===== config.mk =====
export PLATFORM = asap7
export DESIGN_NAME = fetch_queue
export DESIGN_NICKNAME = d
export VERILOG_FILES = /design/src/rtl/fetch_queue.sv
export SDC_FILE = /design/constraint.sdc
export NUM_CORES = 1
export LEC_CHECK = 0
export ABC_AREA = 0
export BUFFER_PORTS_ARGS = -buffer_cell BUFx2_ASAP7_75t_R
export CAP_MARGIN = 20
export CORE_MARGIN = 1
export CORE_UTILIZATION = 30
export CORNER = BC
export CTS_CLUSTER_DIAMETER = 15
export CTS_CLUSTER_SIZE = 28
export DETAILED_ROUTE_END_ITERATION = 10
export PLACE_DENSITY = 0.5
export SLEW_MARGIN = 20
export SYNTH_ARGS = -nofsm -noshare
export SYNTH_HDL_FRONTEND = slang
export SYNTH_SLANG_ARGS = --single-unit

===== constraint.sdc =====
# times in ps, capacitances in fF
create_clock -name clk -period 230 [get_ports clk]
set_input_delay 11.5 -clock clk [delete_from_list [all_inputs] [get_ports clk]]
set_output_delay 11.5 -clock clk [all_outputs]
set_load 2 [all_outputs]

===== src/rtl/fetch_queue.sv =====
// Instruction fetch front-end: sequential imem reads, PC-tagged return queue, valid/ready to cpu.
// Latency: issue in cycle N, data written in N+1, head valid from N+2 (no bypass).
// Backpressure: fetch issues only while queue occupancy plus the in-flight read fits DEPTH.
//
// Ports:
//   clk, rst_n                       clock (rising edge), async active-low reset
//   imem_en, imem_addr, imem_rdata   synchronous instruction memory (rdata one cycle after en)
//   redirect_valid, redirect_pc      cpu fetch restart (flush + refetch)
//   out_valid, out_instr, out_pc,    queue head to cpu, accepted on out_valid && out_ready
//   out_ready
//   count                            queue occupancy (debug/perf)
module fetch_queue #(
  parameter int              WORD     = 16,
  parameter int              DEPTH    = 4,
  parameter logic [WORD-1:0] RESET_PC = '0
) (
  input  logic                     clk,
  input  logic                     rst_n,
  output logic                     imem_en,
  output logic [WORD-1:0]          imem_addr,
  input  logic [WORD-1:0]          imem_rdata,
  input  logic                     redirect_valid,
  input  logic [WORD-1:0]          redirect_pc,
  output logic                     out_valid,
  output logic [WORD-1:0]          out_instr,
  output logic [WORD-1:0]          out_pc,
  input  logic                     out_ready,
  output logic [$clog2(DEPTH):0]   count
);

  localparam int PW = $clog2(DEPTH);
  localparam int CW = PW + 1;

  logic [WORD-1:0] fetch_pc_q, fetch_pc_d;
  logic [WORD-1:0] inflight_pc_q, inflight_pc_d;
  logic            inflight_q, inflight_d;
  logic [CW-1:0]   count_q, count_d;
  logic [PW-1:0]   rd_ptr_q, rd_ptr_d;
  logic [PW-1:0]   wr_ptr_q, wr_ptr_d;
  logic [WORD-1:0] q_instr_q [DEPTH];
  logic [WORD-1:0] q_instr_d [DEPTH];
  logic [WORD-1:0] q_pc_q    [DEPTH];
  logic [WORD-1:0] q_pc_d    [DEPTH];

  logic [CW:0]     credit_used;
  logic            issue;
  logic            wr_en;
  logic            deq_en;
  logic            head_vld;

  // Handshake decode. The in-flight read holds a slot reserved, and a dequeue in
  // the same cycle is not credited, so a returning word always has room.
  // rst_n gates issue so imem_en is low for the whole time reset is held.
  always_comb begin
    credit_used = {1'b0, count_q} + {{CW{1'b0}}, inflight_q};
    issue       = rst_n && !redirect_valid && (credit_used < (CW+1)'(DEPTH));
    wr_en       = inflight_q && !redirect_valid;  // a return during redirect is stale
    head_vld    = (count_q != '0);
    deq_en      = head_vld && out_ready && !redirect_valid;
  end

  always_comb begin
    fetch_pc_d    = fetch_pc_q;
    inflight_d    = issue;
    inflight_pc_d = inflight_pc_q;
    count_d       = count_q;
    rd_ptr_d      = rd_ptr_q;
    wr_ptr_d      = wr_ptr_q;
    q_instr_d     = q_instr_q;
    q_pc_d        = q_pc_q;

    if (issue) begin
      fetch_pc_d    = fetch_pc_q + WORD'(1);
      inflight_pc_d = fetch_pc_q;
    end

    if (wr_en) begin
      q_instr_d[wr_ptr_q] = imem_rdata;
      q_pc_d[wr_ptr_q]    = inflight_pc_q;
      wr_ptr_d            = wr_ptr_q + PW'(1);
    end

    if (deq_en) begin
      rd_ptr_d = rd_ptr_q + PW'(1);
    end

    if (wr_en && !deq_en) begin
      count_d = count_q + CW'(1);
    end else if (!wr_en && deq_en) begin
      count_d = count_q - CW'(1);
    end

    // Flush: everything queued or in flight is dropped, fetch restarts next cycle.
    if (redirect_valid) begin
      fetch_pc_d = redirect_pc;
      inflight_d = 1'b0;
      count_d    = '0;
      rd_ptr_d   = '0;
      wr_ptr_d   = '0;
    end
  end

  always_ff @(posedge clk or negedge rst_n) begin
    if (!rst_n) begin
      fetch_pc_q    <= RESET_PC;
      inflight_pc_q <= '0;
      inflight_q    <= 1'b0;
      count_q       <= '0;
      rd_ptr_q      <= '0;
      wr_ptr_q      <= '0;
      for (int i = 0; i < DEPTH; i++) begin
        q_instr_q[i] <= '0;
        q_pc_q[i]    <= '0;
      end
    end else begin
      fetch_pc_q    <= fetch_pc_d;
      inflight_pc_q <= inflight_pc_d;
      inflight_q    <= inflight_d;
      count_q       <= count_d;
      rd_ptr_q      <= rd_ptr_d;
      wr_ptr_q      <= wr_ptr_d;
      q_instr_q     <= q_instr_d;
      q_pc_q        <= q_pc_d;
    end
  end

  // Head data is forced to zero while empty so stale entries never leak out.
  always_comb begin
    imem_en   = issue;
    imem_addr = fetch_pc_q;
    out_valid = head_vld;
    out_instr = head_vld ? q_instr_q[rd_ptr_q] : '0;
    out_pc    = head_vld ? q_pc_q[rd_ptr_q]    : '0;
    count     = count_q;
  end

`ifndef SYNTHESIS
  // A return into a full queue would overwrite the head; the credit check forbids it.
  assert property (@(posedge clk) disable iff (!rst_n)
                   !(wr_en && count_q == CW'(DEPTH)))
    else $error("fetch_queue overflow: return with queue full");
`endif

endmodule


Word-level counts from Yosys, hierarchy flattened
Index checks and enable logic that the tools add are counted.

cells by class
  $add $sub $neg = 6
  magnitude comparators = 4
  mux-type cells = 22
  bitwise operators = 2
  reductions and logical operators = 16

operators with widths
  operator               count
  $mux 16                9
  $bwmux 64              2
  $bmux 16 s2            2
  $demux 16 s2           1
  $add 16x1->16 const B  1
  $mux 3                 3
  $logic_and 1x1->1      8
  $mux 2                 4
  $ge 3x3->1 const B     2
  $not 2->3              2
  $reduce_bool 2->1      3
  $reduce_bool 3->1      2
  $add 2x1->2 const B    2
  $add 3x1->4            1
  $lt 4x3->1 const B     1
  $add 3x1->3 const B    1
  $logic_not 1->1        3
  $lt 3x1->1 const B     1
  $sub 3x1->3 const B    1
  $mux 1                 1

word-level totals
  bits in registers = 168
  input port bits = 36
  output and inout bits = 53
  logic and storage cells = 64

Logic depth before layout (Yosys ltp)
Gate-level depths: netlist (run 1).

  depth in word-level cells = 7
  gate-level depth with buffers = 8
  depth with buffers taken out = 7

Least setup slack after synthesis (run 1)
OpenSTA, ideal clock, no wires.

  kind = register -> register
  start = reg count_q[2], in the netlist count[2]
  end = reg count_q[2], in the netlist count[2]
  library setup time = 15.2 ps
  arrival = 187.2 ps
  data required time = 214.8 ps
  setup slack = 27.6 ps
  stages on the path, launching flop included = 8
  buffers on the path = 0
  clock period less this slack = 202.4 ps
  cell sequence = DFFASRHQNx1 AND3x1 OAI21x1 FAx1 INVx1 OA211x2 OR3x1 AOI21x1

on the way
  longest elaborated chain between the ends = 7
  elaborated cells on any way between the ends = 12
  those cells by class = 2 x add/sub; 3 x mux; 7 x reduce/logical

ends and longest elaborated chain
  item                                                                 line  text
  from (decl)                                                          37    logic [CW-1:0] count_q, count_d;
  from (signal assigned)                                               119   count_q <= count_d;
  parallel branches: the longest is 7 deep, another holds $sub 3x1->3  -

Parallel ways; which one is timed is not known. The select of a mux whose other input is x is not followed.
A chain may end at the register's enable or synchronous reset.

Final worst setup path (run 1)
  start = reg rd_ptr_q[0]
  end = out out_pc[11]

on the way
  longest elaborated chain between the ends = 5

ends and longest elaborated chain
  item                                        line  text
  from (decl)                                 38    logic [PW-1:0] rd_ptr_q, rd_ptr_d;
  from (signal assigned)                      120   rd_ptr_q <= rd_ptr_d;
  $not 2->3 (implied by the code)             133   out_pc = head_vld ? q_pc_q[rd_ptr_q] : '0;
  $bmux 16 s2                                 133
  $mux 16 (implied by the code) (2 in a row)  133
  $mux 16                                     133
  to (decl)                                   26    output logic [WORD-1:0] out_pc,

No other way between the ends. The select of a mux whose other input is x is not followed.

==> results of run 1 <==
==> worst max-delay path, cell delays in order (launching register included) <==
cell and delay [ps]:
DFFASRHQNx1 42, BUFx6f 20, BUFx12f 19, NAND2x1 18, OA211x2 21, OA21x2 16
BUFx3 13
==> timing repair <==
action	in CTS	in global routing
hold buffers	145	1
endpoints found under the hold margin	179	1
setup buffers	3	3
endpoints found under the setup margin	33	34
gates cloned	1	8
resized for setup	29	39
pin swaps	2	15
==> routing by layer <==
metal	global-route usage (%)	share of wire [%]	up-vias	wire, µm
M6	0	0	0	0
M1	-	-	3558	-
M4	1.80	6.2	57	186
M3	13.9	48	383	1450
M2	17.4	44	5470	1330
M7	0	0	-	0
M5	1.76	1.8	0	55
==> metrics by stage <==
step           TNS, ps  cells
5_1_grt           -527   1437
2_1_floorplan        0   1044
3_5_place_dp         0   1245
6_report          -221   1437
4_1_cts           -142   1425
3_3_place_gp         0   1245
==> power by group <==
part / total [mW] / switching, mW / internal (mW)
logic: 2.61 / 1.15 / 1.46
clock network: 1.00 / 0.419 / 0.584
registers: 1.85 / 0.340 / 1.51
total: 5.46 / 1.90 / 3.56
==> cells by family (layout without fill, tap and decap cells) <==
| kind of cell | count (synthesis) | count (layout) | synth area share [%] |
|---|---|---|---|
| AO/OA/AOI/OAI | 283 | 283 | 23.5 |
| XOR/XNOR | 3 | 3 | 0.378 |
| adder cells (fa/ha/maj) | 1 | 1 | 0.160 |
| buffers and inverters | 155 | 398 | 7.09 |
| flip-flops | 168 | 168 | 50.1 |
| other | 1 | 168 | 0.0344 |
| AND/OR/NAND/NOR | 266 | 266 | 18.7 |
==> area by class of cell <==
class	count	area, µm²	share of cell area [%]
Timing Repair inverter	1	0.0583	0.0355
Timing Repair Buffer	272	23.9	14.5
Inverter	94	4.21	2.57
Multi-Input combinational cell	553	55.4	33.8
Clock buffer	26	4.81	2.93
Sequential cell	168	63.7	38.8
Tie cell	168	7.35	4.48
Tap cell	150	4.37	2.66
Clock inverter	5	0.394	0.240
==> synthesized netlist by cell type <==
master / instances / area [µm²]
NAND2x1: 113 / 9.89
OR5x1: 2 / 0.233
TIEHIx1: 1 / 0.0437
OA211x2: 66 / 7.70
AO22x1: 1 / 0.131
OR5x2: 1 / 0.131
AND3x1: 9 / 0.787
BUFx4f: 1 / 0.117
INVx1: 91 / 3.98
AND2x2: 72 / 6.30
OR4x1: 8 / 0.816
OR2x2: 3 / 0.262
AO221x1: 7 / 1.02
NOR2x2: 1 / 0.146
OAI21x1: 3 / 0.350
AOI211x1: 1 / 0.175
XOR2x2: 1 / 0.160
NOR2x1: 36 / 3.15
BUFx3: 10 / 0.875
AO21x1: 81 / 7.09
BUFx2: 47 / 3.43
AND4x1: 5 / 0.510
INVx2: 2 / 0.117
OR3x1: 11 / 0.962
AOI21x1: 36 / 4.20
OA21x2: 81 / 8.27
DFFASRHQNx1: 168 / 63.7
FAx1: 1 / 0.204
OAI22x1: 1 / 0.146
XNOR2x2: 2 / 0.321
AND5x1: 3 / 0.350
AO32x1: 3 / 0.350
INVx3: 1 / 0.0729
BUFx6f: 3 / 0.437
AO222x2: 3 / 0.525
NOR3x1: 2 / 0.321
==> path summary, 6_finish.rpt <==
| path | from | end | cells after the start |
|---|---|---|---|
| max | rd_ptr_q[0] | out_pc[11] | 6 |
| min | rst_n | inflight_pc_q[6] | 4 |
| max reg2reg | count[1] | imem_addr[14] | 7 |
| min reg2reg | q_pc_q[54] | q_pc_q[54] | 1 |
| max in group asynchronous | rst_n | q_instr_q[56] | 5 |
| min in group clk | rst_n | inflight_q | 5 |
==> flip-flops by register name, indices dropped and copies added, names as in the netlist <==
register,count
rd_ptr_q,2
count,3
inflight_pc_q,16
wr_ptr_q,2
imem_addr,16
q_instr_q,64
q_pc_q,64
inflight_q,1
==> results.py, run 1 <==
metrics = {
    "run_status": {
        "status": "finished, violations left",
        "violations": "hold timing, setup timing",
    },
    "timing": {
        "slew_viol_final": 0,
        "fin_skew_ps": 5.26,
        "tightest_slew_ps": 152,
        "rsz0062_at_grt": "true",
        "clock.fmax_mhz": 4110,
        "post-route-min-period_ps": 243,
        "finalCritPeriodShare_pct": 106,
        "fin_worst_hold_slack_ps": -2.57,
        "report.final.hold_viol_count": 2,
        "maxSlewHeadroom_pct": 52.6,
        "setup_violations": 31,
        "setup_ws_ps": -13.1,
    },
    "clock_tree": {
        "numCtsBuffers": 17,
        "htree_levels": 4,
        "clk_path_buf_depth": 2,
        "cts_tree": "done",
        "clkLatencyLatePin_ps": 65,
        "cts.clk_slew.worst_paths_ps": 13,
        "clock-root-buffer": "BUFx4",
        "clkSinkCount": 168,
    },
    "worst_setup_path": {
        "r2r_slack_ps": 12,
        "endpoint_kind": "output pin",
        "cp-start-kind": "flop",
        "crit_required_ps": 219,
        "crit_arrival_ps": 232,
        "crit_type": "reg -> out",
        "path_max_fanout": 38,
    },
    "drt": {
        "postRouteAntennaNets": 0,
        "vias": 9468,
        "dr.pass1.iters": 3,
        "viasPerCell": 6.59,
        "drtIter0Drc": 227,
        "totalWireLength_um": 3020,
        "wire_per_inst_um": 2.10,
        "drc": 0,
    },
    "job": {
        "cap_violations": 0,
    },
    "synth": {
        "yosys_warnings": 1,
        "syn_area_per_cell_um2": 0.145,
        "synth_cell_type_count": 36,
        "netlist_instances": 877,
        "synth-seq-area-share_pct": 50.1,
        "synth_seq_cells": 168,
        "synth_area_um2": 127,
    },
    "floorplanning": {
        "dieArea_um2": 510,
        "core-area_um2": 416,
        "num_rows": 75,
        "die_h_um": 22.6,
        "die_w_um": 22.6,
        "initial_core_util_pct": 30.6,
        "io_pins": 89,
    },
    "power": {
        "power_mw": 5.46,
        "power.leakage_nw": 91.0,
        "ir_worst_vdd_mv": 8.43,
        "power_density_nw_per_um2": 33300,
    },
    "cells_and_area": {
        "final_common_cell": "BUFx2",
        "final_area_um2": 164,
        "diodes": 0,
        "fillers": 2133,
        "fin_util_pct": 39.5,
        "layout_common_cells": "BUFx2, DFFASRHQNx1, TIEHIx1, NAND2x1, INVx1",
        "area_growth_syn_to_layout_pct": 29.0,
        "nNetsFinal": 1312,
        "drive_gt1_share_pct": 43.0,
    },
    "min_path": {
        "worstHoldPathType": "in -> async",
    },
    "place": {
        "place_congestion": 0.532,
        "dp.final_hpwl_um": 1820,
        "numPortBuffers": 88,
        "pre_cts_slack_ps": 25.0,
        "place_area_um2": 143,
    },
    "grt": {
        "grt_usage_pct": 7.12,
        "grt_pass1_wl_um": 4600,
        "grt_remaining_overflow": 0,
        "grt_start_max_net_pins": 93,
        "grt_pass1_vias": 8651,
    },
}
Note: power is estimated with default switching activity, not from simulation.
==> run 2, diff against run 1 <==
==> constraint.sdc (replaced) <==
# times in ps, capacitances in fF
create_clock -name clk -period 230 [get_ports clk]
set_input_delay 23 -clock clk [delete_from_list [all_inputs] [get_ports clk]]
set_output_delay 23 -clock clk [all_outputs]
set_load 2 [all_outputs]
==> run 2 against run 1 <==
Clock-buffer cell count is 6 lower. The flow finishes with violations (setup timing). Critical endpoint is now out_pc[0]. Fmax is 0.54% lower. Non-clock buffer count is 27 lower. Register-to-register slack hardly changed. Sequential share of layout area is 1.2 points higher. Clock skew is 0.64 ps lower. Combinational power is 7% lower. Critical path depth stayed put. Final cell count is 1.9% lower.
==> results.py, run 2 (same netlist as run 1, synthesis figures left out) <==
metrics = {
    "grt": {
        "grt_pass1_wl_um": 4590,
        "grt_pass1_vias": 8543,
        "grt_usage_pct": 7.09,
        "grt_start_max_net_pins": 114,
        "grt_remaining_overflow": 0,
    },
    "timing": {
        "clock.fmax_mhz": 4090,
        "slew_viol_final": 0,
        "report.final.hold_viol_count": 0,
        "maxSlewHeadroom_pct": 24.9,
        "post-route-min-period_ps": 244,
        "fin_worst_hold_slack_ps": 2.39,
        "tightest_slew_ps": 240,
        "setup_violations": 32,
        "setup_ws_ps": -14.4,
        "rsz0062_at_grt": "true",
        "fin_skew_ps": 4.63,
        "finalCritPeriodShare_pct": 106,
    },
    "run_status": {
        "status": "finished, violations left",
        "violations": "setup timing",
    },
    "power": {
        "comb_power_share_pct": 46.1,
        "seqPwrFrac_pct": 35.1,
        "power_density_nw_per_um2": 33000,
        "p_sw_mw": 1.88,
        "p_int_mw": 3.37,
        "ir_worst_vdd_mv": 6.67,
        "power.leakage_nw": 85.2,
        "p_sw_share_pct": 35.8,
        "p_clk_share_pct": 18.8,
    },
    "clock_tree": {
        "cts_tree": "done",
        "clock-root-buffer": "BUFx4",
        "numCtsBuffers": 17,
        "cts.clk_slew.worst_paths_ps": 13,
        "htree_levels": 4,
        "clkSinkCount": 168,
        "clk_path_buf_depth": 2,
        "clkLatencyLatePin_ps": 65,
    },
    "place": {
        "pre_cts_slack_ps": 35.7,
        "placed_cells": 1255,
        "numPortBuffers": 88,
        "place_congestion": 0.531,
        "dp.final_hpwl_um": 1890,
        "place_area_um2": 144,
    },
    "drt": {
        "dr.pass1.iters": 4,
        "viasPerCell": 6.58,
        "wire_per_inst_um": 2.07,
        "postRouteAntennaNets": 0,
        "totalWireLength_um": 2920,
        "drtIter0Drc": 256,
        "drc": 0,
        "vias": 9280,
    },
    "worst_setup_path": {
        "crit_type": "reg -> out",
        "cp-start-kind": "flop",
        "endpoint_kind": "output pin",
        "r2r-end": "imem_addr[7]",
        "cpPeakStageDelay_ps": 45,
        "crit_arrival_ps": 221,
        "r2r_start": "count[2]",
        "path_max_fanout": 9,
        "crit_chain": "BUFx6f, BUFx3, NAND2x1, OA211x2, OA21x2, BUFx2",
        "crit_required_ps": 207,
        "crit_slowest_cell": "DFFASRHQNx1",
        "cp_top_family": "buffers and inverters",
        "r2r_slack_ps": 12,
        "path_buf_inv": 3,
        "r2r.worst_path.cells": 8,
    },
    "cells_and_area": {
        "reg_top3": "q_instr_q: 64 flops, q_pc_q: 64 flops",
        "nNetsFinal": 1285,
        "final_common_cell": "BUFx2",
        "final_area_um2": 159,
        "area_growth_syn_to_layout_pct": 25.3,
        "stdcell_count": 1410,
        "drive_gt1_share_pct": 40.8,
        "fillers": 2090,
        "diodes": 0,
        "layout_common_cells": "BUFx2, DFFASRHQNx1, TIEHIx1, NAND2x1, INVx1",
    },
    "floorplanning": {
        "io_pins": 89,
        "initial_core_util_pct": 30.6,
        "num_rows": 75,
        "core-area_um2": 416,
        "dieArea_um2": 510,
        "die_w_um": 22.6,
        "die_h_um": 22.6,
    },
    "min_path": {
        "worstHoldPathType": "in -> async",
    },
    "job": {
        "cap_violations": 0,
    },
}
[run 2: worst max-delay path by stage]
stage,end,cells past startpoint,start,slack (ps)
floorplan,count[2],7,count[2],28
global placement,count[2],7,count[2],35
detailed placement,count[2],7,inflight_q,36
CTS,out_pc[4],6,rd_ptr_q[0],-17
global route,out_pc[5],6,rd_ptr_q[0],-23
finish,out_pc[0],6,rd_ptr_q[0],-14
[run 2: area by class of cell]
cell class	count	area (µm²)	share of cell area, %
Tie cell	168	7.35	4.61
Clock inverter	11	1.01	0.631
Timing Repair Buffer	245	20.0	12.5
Tap cell	150	4.37	2.74
Multi-Input combinational cell	553	54.7	34.3
Clock buffer	20	4.07	2.55
Sequential cell	168	63.7	40.0
Inverter	94	4.20	2.63
Timing Repair inverter	1	0.0583	0.0366
[run 2: power groups by stage]
stage	Clock, mW	Combinational, mW	Sequential [mW]
global placement	0	2.21	1.88
detailed placement	0	2.21	1.87
global route	1.04	2.55	1.87
floorplan	0	1.70	1.83
finish	0.990	2.42	1.84
CTS	1.01	2.40	1.85
[run 2: timing repair]
action,CTS,global route
gates resized for setup,24,3
gates cloned,2,0
hold endpoints to repair,103,0
pin swaps,3,0
setup buffers,7,3
hold buffers,112,0
setup endpoints to repair,34,35
[run 2: metrics by stage]
step / util (%) / setup TNS [ps] / total power, mW
finish: 38.4 / -347 / 5.26
global route: 38.4 / -639 / 5.46
CTS: 38.2 / -415 / 5.25
detailed placement: 34.7 / 0 / 4.08
global placement: 34.7 / 0 / 4.08
floorplan: - / 0 / 3.52
[run 2: tightest hold or removal path, delay by kind of cell]
family / cells / cell delay [ps]
buffers and inverters: 4 / 70
[run 2: routing by layer]
layer,vias up,routed length [µm],part of all wire (%),track usage [%]
M7,-,0,0,0
M3,408,1400,48,14.0
M5,0,54,1.8,1.49
M4,54,185,6.3,2.04
M2,5313,1280,44,17.1
M1,3505,-,-,-
M6,0,0,0,0
==> run 3, diff against run 2 <==
--- a/config.mk
+++ b/config.mk
@@ -14,7 +14,7 @@
 export CTS_CLUSTER_DIAMETER = 15
 export CTS_CLUSTER_SIZE = 28
 export DETAILED_ROUTE_END_ITERATION = 10
-export PLACE_DENSITY = 0.5
+export PLACE_DENSITY = 0.55
 export SLEW_MARGIN = 20
 export SYNTH_ARGS = -nofsm -noshare
 export SYNTH_HDL_FRONTEND = slang
==> run 3 against run 2 <==
Clock power fell by 5.7%. Largest power group unchanged. Design area up 0.68%. Largest cell class unchanged. Clock skew decreased by 0.37 ps. First-iteration DRC count decreased by 23%. Register-to-register slack lost 3 ps. Power grew 1.4%. Non-clock buffer count shrank 1. Sequential power about the same. The flow still finishes with violations (setup timing). Sequential share of layout area decreased by 0.27 points.
==> results.py, run 3 (same netlist as run 1, synthesis figures left out) <==
metrics = {
    "power": {
        "p_sw_mw": 1.90,
        "seqPwrFrac_pct": 34.5,
        "power.leakage_nw": 87.2,
        "power_density_nw_per_um2": 33200,
        "p_int_mw": 3.43,
        "comb_power_share_pct": 48.0,
        "p_sw_share_pct": 35.6,
        "ir_worst_vdd_mv": 8.68,
        "p_clk_share_pct": 17.5,
    },
    "clock_tree": {
        "numCtsBuffers": 17,
        "cts_tree": "done",
        "htree_levels": 4,
        "cts.clk_slew.worst_paths_ps": 14,
        "clk_path_buf_depth": 2,
        "clock-root-buffer": "BUFx4",
        "clkLatencyLatePin_ps": 65,
        "clkSinkCount": 168,
    },
    "place": {
        "place_area_um2": 143,
        "place_congestion": 0.533,
        "numPortBuffers": 88,
        "dp.final_hpwl_um": 1800,
        "pre_cts_slack_ps": 31.4,
    },
    "cells_and_area": {
        "area_growth_syn_to_layout_pct": 26.1,
        "final_area_um2": 160,
        "layout_common_cells": "BUFx2, DFFASRHQNx1, TIEHIx1, NAND2x1, INVx1",
        "diodes": 0,
        "final_common_cell": "BUFx2",
        "nNetsFinal": 1284,
        "drive_gt1_share_pct": 40.9,
        "reg_top3": "q_instr_q: 64 flops, q_pc_q: 64 flops",
        "fin_util_pct": 38.6,
    },
    "worst_setup_path": {
        "r2r-end": "imem_addr[5]",
        "crit_type": "reg -> out",
        "crit_arrival_ps": 225,
        "cp-start-kind": "flop",
        "endpoint_kind": "output pin",
        "r2r_slack_ps": 9,
        "crit_required_ps": 207,
        "r2r.worst_path.cells": 8,
        "r2r_start": "count[0]",
        "path_max_fanout": 5,
    },
    "run_status": {
        "violations": "setup timing",
        "status": "finished, violations left",
    },
    "drt": {
        "viasPerCell": 6.56,
        "wire_per_inst_um": 2.09,
        "vias": 9243,
        "dr.pass1.iters": 4,
        "postRouteAntennaNets": 0,
        "drc": 0,
        "drtIter0Drc": 198,
        "totalWireLength_um": 2940,
    },
    "grt": {
        "grt_util_m2_pct": 16.8,
        "grt_usage_pct": 6.90,
        "grt_use_m4_pct": 1.81,
        "grt_pass1_wl_um": 4470,
        "grt_pass1_vias": 8416,
        "grt_remaining_overflow": 0,
        "grtUsagem3_pct": 13.5,
        "top_usage_layer": "M2",
        "grt_start_max_net_pins": 76,
    },
    "timing": {
        "post-route-min-period_ps": 248,
        "tns_ps": -449,
        "setup_violations": 32,
        "rsz0062_at_grt": "true",
        "finalCritPeriodShare_pct": 108,
        "report.final.hold_viol_count": 0,
        "clock.fmax_mhz": 4030,
        "tightest_slew_ps": 121,
        "fin_skew_ps": 4.26,
        "maxSlewHeadroom_pct": 62.1,
        "slew_viol_final": 0,
        "setup_ws_ps": -17.9,
    },
    "floorplanning": {
        "initial_core_util_pct": 30.6,
        "die_w_um": 22.6,
        "die_h_um": 22.6,
        "io_pins": 89,
        "num_rows": 75,
        "core-area_um2": 416,
        "dieArea_um2": 510,
    },
    "min_path": {
        "min_from": "redirect_pc[14]",
        "holdPathStages": 6,
        "worstHoldPathType": "in -> reg",
        "min_to": "imem_addr[14]",
    },
    "job": {
        "cap_violations": 0,
    },
}
[run 3: layout make-up]
cell class | instances | area, µm²
clock buffers | 21 | 3.92
clock inverters | 11 | 0.875
fillers | 2112 | 255
inverters | 94 | 4.18
multi-input cells | 553 | 54.8
flip-flops and latches | 168 | 63.7
well taps | 150 | 4.37
tie cells | 168 | 7.35
repair buffers | 244 | 21.2
repair inverters | 1 | 0.0583
[run 3: power by group through the flow]
stage          combinational [mW]  clock, mW  sequential [mW]
2_1_floorplan                1.70          0             1.83
3_3_place_gp                 2.20          0             1.86
3_5_place_dp                 2.21          0             1.86
4_1_cts                      2.45      0.950             1.84
5_1_grt                      2.68      0.981             1.87
6_report                     2.56      0.934             1.84
[run 3: stage by stage]
stage	power (mW)	std cells	hold WS (ps)
after detailed placement	4.08	1247	38.6
after global routing	5.53	1410	1.73
final	5.33	1410	5.50
after floorplan	3.52	1044	6.10
after global placement	4.07	1247	38.9
after CTS	5.24	1398	1.55
[run 3: worst max path at each step]
stage	from	endpoint	slack, ps	depth (start not counted)
after floorplan	count[2]	count[2]	28	7
after global placement	inflight_q	imem_addr[11]	33	5
after detailed placement	inflight_q	imem_addr[11]	31	5
after CTS	rd_ptr_q[0]	out_pc[6]	-19	6
after global routing	rd_ptr_q[0]	out_pc[0]	-27	6
final	rd_ptr_q[0]	out_pc[14]	-18	7
[run 3: what timing repair did]
action | 4_1_cts | 5_1_grt
setup buffers | 5 | 5
endpoints found under the hold margin | 130 | 0
hold buffers | 113 | 0
resized for setup | 40 | 25
pin swaps | 1 | 4
endpoints found under the setup margin | 34 | 35
cloned | 1 | 7
[run 3: critical path: stages, from the launching register on]
cell and delay (ps):
DFFASRHQNx1 45, BUFx3 18, BUFx6f 15, BUFx3 16, NAND2x1 6, OA211x2 25
OA21x2 19, BUFx2 16
[run 3: layer usage]
layer	routed length, µm	vias to the layer above
M5	59	0
M2	1240	5277
M3	1440	405
M7	0	-
M1	-	3503
M6	0	0
M4	200	58
